<file path="src/rtl/regfile_pkg.sv">
// ----------------------------------------------------------------------------
// regfile_pkg
//
// Shared definitions for the 32x32 register file and its command controller.
//   RF_DATA_W / RF_SEL_W : default register width and register-select width,
//                          shared with the `register` block.
//   op_e                 : command opcode encodings on cmd_op.
//   state_e              : controller FSM states.
//   isRejected()         : decides at accept time whether a command is
//                          answered with an error and no register-file access.
// ----------------------------------------------------------------------------
package regfile_pkg;

    localparam int RF_DATA_W = 32;
    localparam int RF_SEL_W  = 5;

    typedef enum logic [1:0] {
        OP_WR  = 2'b00,
        OP_RD  = 2'b01,
        OP_CPY = 2'b10,
        OP_ILL = 2'b11
    } op_e;

    typedef enum logic [2:0] {
        ST_IDLE  = 3'd0,
        ST_WRITE = 3'd1,
        ST_READ  = 3'd2,
        ST_WAIT  = 3'd3,
        ST_RESP  = 3'd4
    } state_e;

    // Register 0 is the hard-wired zero register, so any command that would
    // write it is refused, as is the unused opcode.
    function automatic logic isRejected(input logic [1:0] op, input logic dstIsZero);
        return (op == OP_ILL) || (((op == OP_WR) || (op == OP_CPY)) && dstIsZero);
    endfunction

endpackage

</file>
<file path="src/rtl/regfile_cmd_ctrl.sv">
// ----------------------------------------------------------------------------
// regfile_cmd_ctrl
//
// Single master for the 32x32 register file. Accepts one WR / RD / CPY
// command at a time over a valid/ready command port, sequences the register
// file control pins, and returns exactly one response per command over a
// valid/ready response port.
//
// Ports:
//   clk, rst                      clock; asynchronous active-low reset
//   cmd_valid / cmd_ready         command handshake
//   cmd_op, cmd_dst, cmd_srcA,
//   cmd_srcB, cmd_data            command fields (sampled on accept only)
//   rsp_valid / rsp_ready         response handshake
//   rsp_a, rsp_b, rsp_err         response payload (stable while rsp_valid)
//   rf_EN, rf_write, rf_read      register-file strobes (single-cycle pulses)
//   rf_selectW1/R1/R2, rf_addr    register-file selects and write data
//   rf_outA, rf_outB              register-file read data (RD_LAT after read)
//   busy                          FSM is not idle
//
// Parameters: DATA_W, SEL_W, RD_LAT (1..3, read-data latency of the file).
// ----------------------------------------------------------------------------
module regfile_cmd_ctrl
    import regfile_pkg::*;
#(
    parameter int DATA_W = RF_DATA_W,
    parameter int SEL_W  = RF_SEL_W,
    parameter int RD_LAT = 1
) (
    input  logic              clk,
    input  logic              rst,
    input  logic              cmd_valid,
    output logic              cmd_ready,
    input  logic [1:0]        cmd_op,
    input  logic [SEL_W-1:0]  cmd_dst,
    input  logic [SEL_W-1:0]  cmd_srcA,
    input  logic [SEL_W-1:0]  cmd_srcB,
    input  logic [DATA_W-1:0] cmd_data,
    output logic              rsp_valid,
    input  logic              rsp_ready,
    output logic [DATA_W-1:0] rsp_a,
    output logic [DATA_W-1:0] rsp_b,
    output logic              rsp_err,
    output logic              rf_EN,
    output logic              rf_write,
    output logic              rf_read,
    output logic [SEL_W-1:0]  rf_selectW1,
    output logic [SEL_W-1:0]  rf_selectR1,
    output logic [SEL_W-1:0]  rf_selectR2,
    output logic [DATA_W-1:0] rf_addr,
    input  logic [DATA_W-1:0] rf_outA,
    input  logic [DATA_W-1:0] rf_outB,
    output logic              busy
);

    state_e            r_state;
    state_e            w_nextState;
    op_e               r_op;
    logic [SEL_W-1:0]  r_dst;
    logic [1:0]        r_waitCnt;
    logic [DATA_W-1:0] r_rspA;
    logic [DATA_W-1:0] r_rspB;
    logic              r_rspErr;
    logic              r_rfEN;
    logic              r_rfWrite;
    logic              r_rfRead;
    logic [SEL_W-1:0]  r_selW1;
    logic [SEL_W-1:0]  r_selR1;
    logic [SEL_W-1:0]  r_selR2;
    logic [DATA_W-1:0] r_rfAddr;

    logic              w_accept;
    logic              w_reject;
    logic              w_waitDone;

    assign w_accept   = (r_state == ST_IDLE) && cmd_valid;
    assign w_reject   = isRejected(cmd_op, cmd_dst == '0);
    // The WAIT state lasts RD_LAT cycles; read data is taken on its last edge.
    assign w_waitDone = (r_waitCnt == 2'(RD_LAT - 1));

    assign cmd_ready   = (r_state == ST_IDLE);
    assign busy        = (r_state != ST_IDLE);
    assign rsp_valid   = (r_state == ST_RESP);
    assign rsp_a       = r_rspA;
    assign rsp_b       = r_rspB;
    assign rsp_err     = r_rspErr;
    assign rf_EN       = r_rfEN;
    assign rf_write    = r_rfWrite;
    assign rf_read     = r_rfRead;
    assign rf_selectW1 = r_selW1;
    assign rf_selectR1 = r_selR1;
    assign rf_selectR2 = r_selR2;
    assign rf_addr     = r_rfAddr;

    // State register. Reset drops any in-flight command back to IDLE.
    always_ff @(posedge clk or negedge rst) begin
        if (!rst) begin
            r_state <= ST_IDLE;
        end else begin
            r_state <= w_nextState;
        end
    end

    // Next-state logic. Rejected commands skip the register file entirely
    // and go straight to the response.
    always_comb begin
        w_nextState = r_state;
        case (r_state)
            ST_IDLE: begin
                if (cmd_valid) begin
                    if (w_reject) begin
                        w_nextState = ST_RESP;
                    end else if (cmd_op == OP_WR) begin
                        w_nextState = ST_WRITE;
                    end else begin
                        w_nextState = ST_READ;
                    end
                end
            end
            ST_WRITE: w_nextState = ST_RESP;
            ST_READ:  w_nextState = ST_WAIT;
            ST_WAIT: begin
                if (w_waitDone) begin
                    w_nextState = (r_op == OP_CPY) ? ST_WRITE : ST_RESP;
                end
            end
            ST_RESP: begin
                if (rsp_ready) begin
                    w_nextState = ST_IDLE;
                end
            end
            default: w_nextState = ST_IDLE;
        endcase
    end

    // Datapath and register-file drive. Strobes are registered and raised on
    // the edge that enters WRITE/READ, so they are high for exactly that state
    // cycle; selects and write data simply hold between accesses. For CPY the
    // write data is taken straight from rf_outA on the same edge that
    // captures it into rsp_a, so both carry the identical copied value.
    always_ff @(posedge clk or negedge rst) begin
        if (!rst) begin
            r_op      <= OP_WR;
            r_dst     <= '0;
            r_waitCnt <= '0;
            r_rspA    <= '0;
            r_rspB    <= '0;
            r_rspErr  <= 1'b0;
            r_rfEN    <= 1'b0;
            r_rfWrite <= 1'b0;
            r_rfRead  <= 1'b0;
            r_selW1   <= '0;
            r_selR1   <= '0;
            r_selR2   <= '0;
            r_rfAddr  <= '0;
        end else begin
            r_rfEN    <= 1'b0;
            r_rfWrite <= 1'b0;
            r_rfRead  <= 1'b0;

            if (w_accept) begin
                r_op     <= op_e'(cmd_op);
                r_dst    <= cmd_dst;
                r_rspErr <= w_reject;
                r_rspB   <= '0;
                r_rspA   <= (!w_reject && (cmd_op == OP_WR)) ? cmd_data : '0;
                if (!w_reject) begin
                    if (cmd_op == OP_WR) begin
                        r_rfEN    <= 1'b1;
                        r_rfWrite <= 1'b1;
                        r_selW1   <= cmd_dst;
                        r_rfAddr  <= cmd_data;
                    end else begin
                        r_rfEN   <= 1'b1;
                        r_rfRead <= 1'b1;
                        r_selR1  <= cmd_srcA;
                        r_selR2  <= (cmd_op == OP_CPY) ? cmd_srcA : cmd_srcB;
                    end
                end
            end

            if (r_state == ST_READ) begin
                r_waitCnt <= '0;
            end

            if (r_state == ST_WAIT) begin
                r_waitCnt <= r_waitCnt + 2'd1;
                if (w_waitDone) begin
                    r_rspA <= rf_outA;
                    r_rspB <= (r_op == OP_CPY) ? '0 : rf_outB;
                    if (r_op == OP_CPY) begin
                        r_rfEN    <= 1'b1;
                        r_rfWrite <= 1'b1;
                        r_selW1   <= r_dst;
                        r_rfAddr  <= rf_outA;
                    end
                end
            end
        end
    end

endmodule

</file>
<file path="config.mk">
export PLATFORM = asap7
export DESIGN_NAME = regfile_cmd_ctrl
export DESIGN_NICKNAME = d
export VERILOG_FILES = /design/src/rtl/regfile_pkg.sv /design/src/rtl/regfile_cmd_ctrl.sv
export SDC_FILE = /design/constraint.sdc
export NUM_CORES = 1
export LEC_CHECK = 0
export ABC_AREA = 1
export BUFFER_PORTS_ARGS = -buffer_cell BUFx2_ASAP7_75t_R
export CAP_MARGIN = 10
export CELL_PAD_IN_SITES_DETAIL_PLACEMENT = 1
export CELL_PAD_IN_SITES_GLOBAL_PLACEMENT = 1
export CORE_MARGIN = 1
export CORE_UTILIZATION = 36
export CORNER = TC
export DETAILED_ROUTE_END_ITERATION = 7
export HOLD_SLACK_MARGIN = 8.0
export PLACE_DENSITY = 0.78
export SKIP_LAST_GASP = 1
export SYNTH_ARGS = -nofsm -noshare
export SYNTH_HDL_FRONTEND = slang
export SYNTH_SLANG_ARGS = --single-unit
</file>
<file path="constraint.sdc">
# times in ps, capacitances in fF
create_clock -name clk -period 490 [get_ports clk]
set_input_delay 49 -clock clk [delete_from_list [all_inputs] [get_ports clk]]
set_output_delay 49 -clock clk [all_outputs]
set_load 1 [all_outputs]
</file>
**After elaboration in Yosys (flattened, before gate mapping)**

Index checks and enable logic that the tools add are counted.

- Add/sub/neg operators: 1
- Eq/ne operators: 10
- Multiplexer cells: 44
- Bitwise logic cells: 2
- Reductions and logical operators: 14

Operators with widths:

| cell | number |
|---|---|
| 2-to-1 mux 32 bit | 14 |
| 2-to-1 mux 5 bit | 7 |
| 2-to-1 mux 3 bit | 5 |
| case mux 3 bit (5 select lines) | 1 |
| 2-to-1 mux 1 bit | 14 |
| == test 2 bit, second input constant | 3 |
| == test 3 x 2 -> 1 bit, second input constant | 2 |
| 2-to-1 mux 2 bit | 3 |
| AND reduction 3 bit | 2 |
| zero test 5 bit | 1 |
| zero test 2 bit | 2 |
| inequality test 2 bit, second input constant | 2 |
| == test 3 x 1 -> 1 bit, second input constant | 1 |
| == test 3 bit, second input constant | 1 |
| logical AND 1 bit | 3 |
| zero test 3 bit | 1 |
| nonzero test 3 bit | 1 |
| adder 2 x 1 -> 2 bit, second input constant | 1 |
| logical OR 1 bit | 2 |
| inequality test 2 x 1 -> 1 bit, second input constant | 1 |
| inverter 1 bit | 2 |
| nonzero test 2 bit | 1 |
| zero test 1 bit | 1 |

- Register bits: 127
- Bits of input ports: 117
- Output and inout bits: 118

**Logic depth before layout (Yosys ltp)**

- Depth after elaboration: 10
- Depth in mapped cells: 9

**Worst setup path after synthesis**

Ideal clock, no wire load.

- Kind: flip-flop to flip-flop
- From: register r_state[2]
- To: register r_rfAddr[25] (netlist: rf_addr[25])
- Setup time: 21.1 ps
- Arrival: 275.9 ps
- Data required time: 468.9 ps
- Setup slack: 193.0 ps
- Cell stages (with the launch flop): 8
- Clock period less this slack: 297.0 ps
- Cell sequence: DFFASRHQNx1 INVx2 NOR3x2 BUFx12f NAND3x2 BUFx12f NAND3x1 NAND2x2

- Longest elaborated chain between the ends: 6
- Elaborated cells between the ends (all ways): 7
- Those cells by class: 1 x eq/ne; 4 x mux; 2 x reduce/logical

RTL lines:

| element | RTL line | RTL |
|---|---|---|
| start, declared | regfile_cmd_ctrl.sv:56 | `state_e r_state;` |
| start signal, assigned | regfile_cmd_ctrl.sv:100 | `r_state <= w_nextState;` |
| zero test 3 bit | regfile_cmd_ctrl.sv:76 | `assign w_accept = (r_state == ST_IDLE) && cmd_valid;` |
| logical AND 1 bit | regfile_cmd_ctrl.sv:76 |  |
| 2-to-1 mux 32 bit | regfile_cmd_ctrl.sv:161 | `if (w_accept) begin` |
| 2-to-1 mux 32 bit | regfile_cmd_ctrl.sv:191 | `if (r_op == OP_CPY) begin` |
| 2-to-1 mux 32 bit | regfile_cmd_ctrl.sv:188 | `if (w_waitDone) begin` |
| 2-to-1 mux 32 bit * | regfile_cmd_ctrl.sv:186 | `if (r_state == ST_WAIT) begin` |
| end signal, assigned | regfile_cmd_ctrl.sv:172 | `r_rfAddr <= cmd_data;` |
| end signal, assigned | regfile_cmd_ctrl.sv:195 | `r_rfAddr <= rf_outA;` |
| end, declared | regfile_cmd_ctrl.sv:70 | `logic [DATA_W-1:0] r_rfAddr;` |

Mark *: on every way between the ends. The rest lies on a longest branch, timed or not.
A chain may end at the register's enable or synchronous reset.

**Worst setup path in the final report**

- From: register r_state[2]
- To: register r_selR2[1] (netlist: rf_selectR2[1])

- Longest elaborated chain between the ends: 3

RTL lines:

| element | RTL line | RTL |
|---|---|---|
| zero test 3 bit | regfile_cmd_ctrl.sv:76 |  |
| logical AND 1 bit | regfile_cmd_ctrl.sv:76 |  |
| AND reduction 3 bit (no line) | -- |  |
| end signal, assigned | regfile_cmd_ctrl.sv:177 | `r_selR2 <= (cmd_op == OP_CPY) ? cmd_srcA : cmd_srcB;` |
| end, declared | regfile_cmd_ctrl.sv:69 | `logic [SEL_W-1:0] r_selR2;` |

Every way passes these cells.

==> impl_metrics.csv <==
group,metric,value,unit
run_status,status,"completed",
cts,cts_max_level,4,
cts,cts_tree,"done",
sta,tightest_slew,230,ps
synthesis,ys_warn_count,1,
worst_setup_path,start_kind,"flip-flop",
layout,nNetsFinal,1444,
detailed_routing,antenna_left,0,
worst_setup_path,path_cells,"INVx2, NOR3x2, INVx3, BUFx3, NOR2x2, NAND3x1, NAND2x1",
worst_setup_path,end_kind,"flip-flop",
detailed_routing,via_count,8817,
placed_design,hpwl,1.97,mm
sta,tns,0,ps
worst_setup_path,crit_path_max_incr_delay,88,ps
sta,timing.fmax,2600,MHz
die,die_area,388,sq um
layout,area_delta_synth_final,34.6,%
sta,hold_violations,0,
synthesis,syn_inst,836,
worst_setup_path,cpMaxStageDelayCell,"DFFASRHQNx1",
layout,num_antenna_cells,0,
synthesis,ys_seq_area_frac,0.427,
detailed_routing,drc,0,
cts,clockRootBuffer,"BUFx4",
synthesis,syn-cell-area,113,sq um
global_routing,grt_pass1_vias,8889,
synthesis,ys_seq_elements,127,
cts,cts.sinks,127,
detailed_routing,dr.pass1.iters,4,
power_and_ir_drop,power.total,0.00163,W
synthesis,synth_cell_types,26,
sta,fin_crit,385,ps
synthesis,synth_area_leader_cell,"DFFASRHQNx1",
cts,numCtsBuffers,17,
placed_design,placedCellCount,1291,
global_routing,grt_overflow_total,0,
sta,worst_slack,105,ps
detailed_routing,wl_per_cell,1.99,um
cts,clk_latency,85,ps
worst_setup_path,cp.required,565,ps
die,ios,235,
die,initial_utilization,0.364,
sta,worst_clock_skew,6.59,ps
sta,setup-violations-final,0,
detailed_routing,wirelength,2.93,mm
sta,slew_headroom,0.281,
synthesis,ys.flop_type,"DFFASRHQNx1",
placed_design,place_worst_setup_slack,113,ps
global_routing,groute.usage.overall,0.0922,
power_and_ir_drop,power.density,10800,nW/um^2
power_and_ir_drop,vdd_drop_max,2.71,mV
sta,finalMaxSlewViolations,0,
cts,clk_pin_slew,18,ps
cts,cts_hold_buffers,146,
die,die_y,19.7,um
worst_setup_path,path_class,"flip-flop to flip-flop",
die,core,310,sq um
power_and_ir_drop,power_leakage,109,nW
synthesis,async_reset_ff_frac,1.00,
min_path,hp-class,"primary input to flip-flop",
synthesis,syn_avg_cell_area,0.135,sq um
worst_setup_path,arrival,460,ps
die,row_count,65,
placed_design,portBuffers,234,
cts,postCtsSetupBuffers,0,
sta,rsz0062_at_grt,"false",
cts,cts-resized-gates,0,
layout,instances_no_fill,1469,
die,die_x,19.7,um
layout,layout-drive-gt1-share,0.364,
global_routing,grt_pass1_wl,4.53,mm
flow_run,drv_cap,0,
synthesis,synth_area_leaders,"DFFASRHQNx1, INVx1, NOR2x1",
worst_setup_path,crit_fanout,27,
cts,cts.path.max_buffers,2,
sta,finalCritPeriodShare,0.786,
global_routing,grt_max_degree,76,
placed_design,place_congestion,0.565,
synthesis,netlist.area_leader.share,0.427,
detailed_routing,vias_per_cell,6.00,
detailed_routing,drt_first_iter_violations,141,
==> state kept, by name (all words and copies together) (netlist names) <==
signal       flops
r_waitCnt        2
rsp_a           32
rf_EN            1
rsp_b           32
rsp_err          1
r_state          3
rf_addr         32
rf_write         1
rf_selectW1      5
r_op             2
r_dst            5
rf_selectR2      5
rf_selectR1      5
rf_read          1
==> worst max-delay path, delay by kind of cell (launching register included) <==
kind	cells	cell delay (ps)
flip-flops	1	88
AND/OR/NAND/NOR	4	161
buffers and inverters	3	115
==> cell usage in the layout (no fill, tap or decap), types with 3 or more instances in the layout <==
| cell | Yosys | layout |
|---|---|---|
| AND2x2 | 19 | 19 |
| AND3x1 | 37 | 37 |
| AO21x1 | 45 | 45 |
| AOI21x1 | 31 | 31 |
| AOI22x1 | 16 | 16 |
| BUFx10 | 0 | 19 |
| BUFx2 | 25 | 380 |
| BUFx3 | 11 | 4 |
| BUFx6f | 2 | 6 |
| DFFASRHQNx1 | 127 | 127 |
| INVx1 | 213 | 213 |
| INVx4 | 0 | 5 |
| NAND2x1 | 41 | 41 |
| NAND2x2 | 33 | 33 |
| NAND3x1 | 49 | 49 |
| NOR2x1 | 95 | 95 |
| NOR2x2 | 4 | 4 |
| NOR3x1 | 37 | 37 |
| OA21x2 | 3 | 3 |
| OAI21x1 | 17 | 17 |
| OR3x1 | 16 | 16 |
| TIEHIx1 | 1 | 127 |
==> power by group <==
part | internal [W] | leakage, nW | switching (W)
Clock | 0.000184 | 7.27 | 0.000139
Sequential | 0.000459 | 20.2 | 0.0000495
Combinational | 0.000335 | 81.1 | 0.000468
==> stage by stage <==
stage          utilization  hold WS, ps  cell area (sq um)
3_3_place_gp         0.439         56.8                136
3_5_place_dp         0.439         58.2                136
6_report             0.490         9.74                152
4_1_cts              0.490         8.00                152
5_1_grt              0.490         8.13                152
2_1_floorplan            -         27.8                118
==> per-layer routing <==
metal / track usage / wire, um / vias up
M7: 0 / 0 / -
M6: 0 / 0 / 0
M5: 0.0361 / 188 / 0
M4: 0.0268 / 223 / 175
M3: 0.193 / 1470 / 462
M2: 0.193 / 1040 / 4799
M1: - / - / 3381
==> logic make-up (layout without fill, tap and decap cells) <==
kind of cell    after synthesis  after routing  share of synthesized area
other cells                   1            127                   0.000388
simple gates                334            334                      0.339
buf+inv                     261            638                      0.124
flops                       127            127                      0.427
compound gates              113            113                      0.109
==> final cells by class <==
cell class	instances	area (sq um)
tap	130	3.79
clock inverter	10	0.948
clock buffer	21	4.13
timing repair buffer	392	29.2
multi-input combinational	447	50.6
fill	2171	158
inverter	215	9.45
tie	127	5.55
sequential	127	48.1
==> cell usage after synthesis, drive strengths merged, types with 17 or more instances <==
master,count
NAND3,51
OAI21,17
BUF,46
NOR3,38
AO21,45
AND3,37
INV,215
NAND2,74
AOI21,31
AND2,19
NOR2,99
DFFASRHQN,127
==> final timing paths <==
path | from | to | slack, ps | depth (start not counted)
max | r_state[2]$_DFFE_PN0P_ | rf_selectR2[1]$_DFFE_PN0P_ | 105 | 7
min | cmd_data[8] | rsp_a[8]$_DFF_PN0_ | 10 | 5
max reg2reg | r_state[2]$_DFFE_PN0P_ | rf_selectR2[1]$_DFFE_PN0P_ | 105 | 7
min reg2reg | rf_selectW1[4]$_DFF_PN0_ | rf_selectW1[4]$_DFF_PN0_ | 58 | 1
max in group asynchronous | rst | rf_addr[15]$_DFF_PN0_ | 320 | 4
min in group asynchronous | rst | rsp_b[4]$_DFF_PN0_ | 16 | 3
Note: power is estimated with default switching activity, not from simulation.
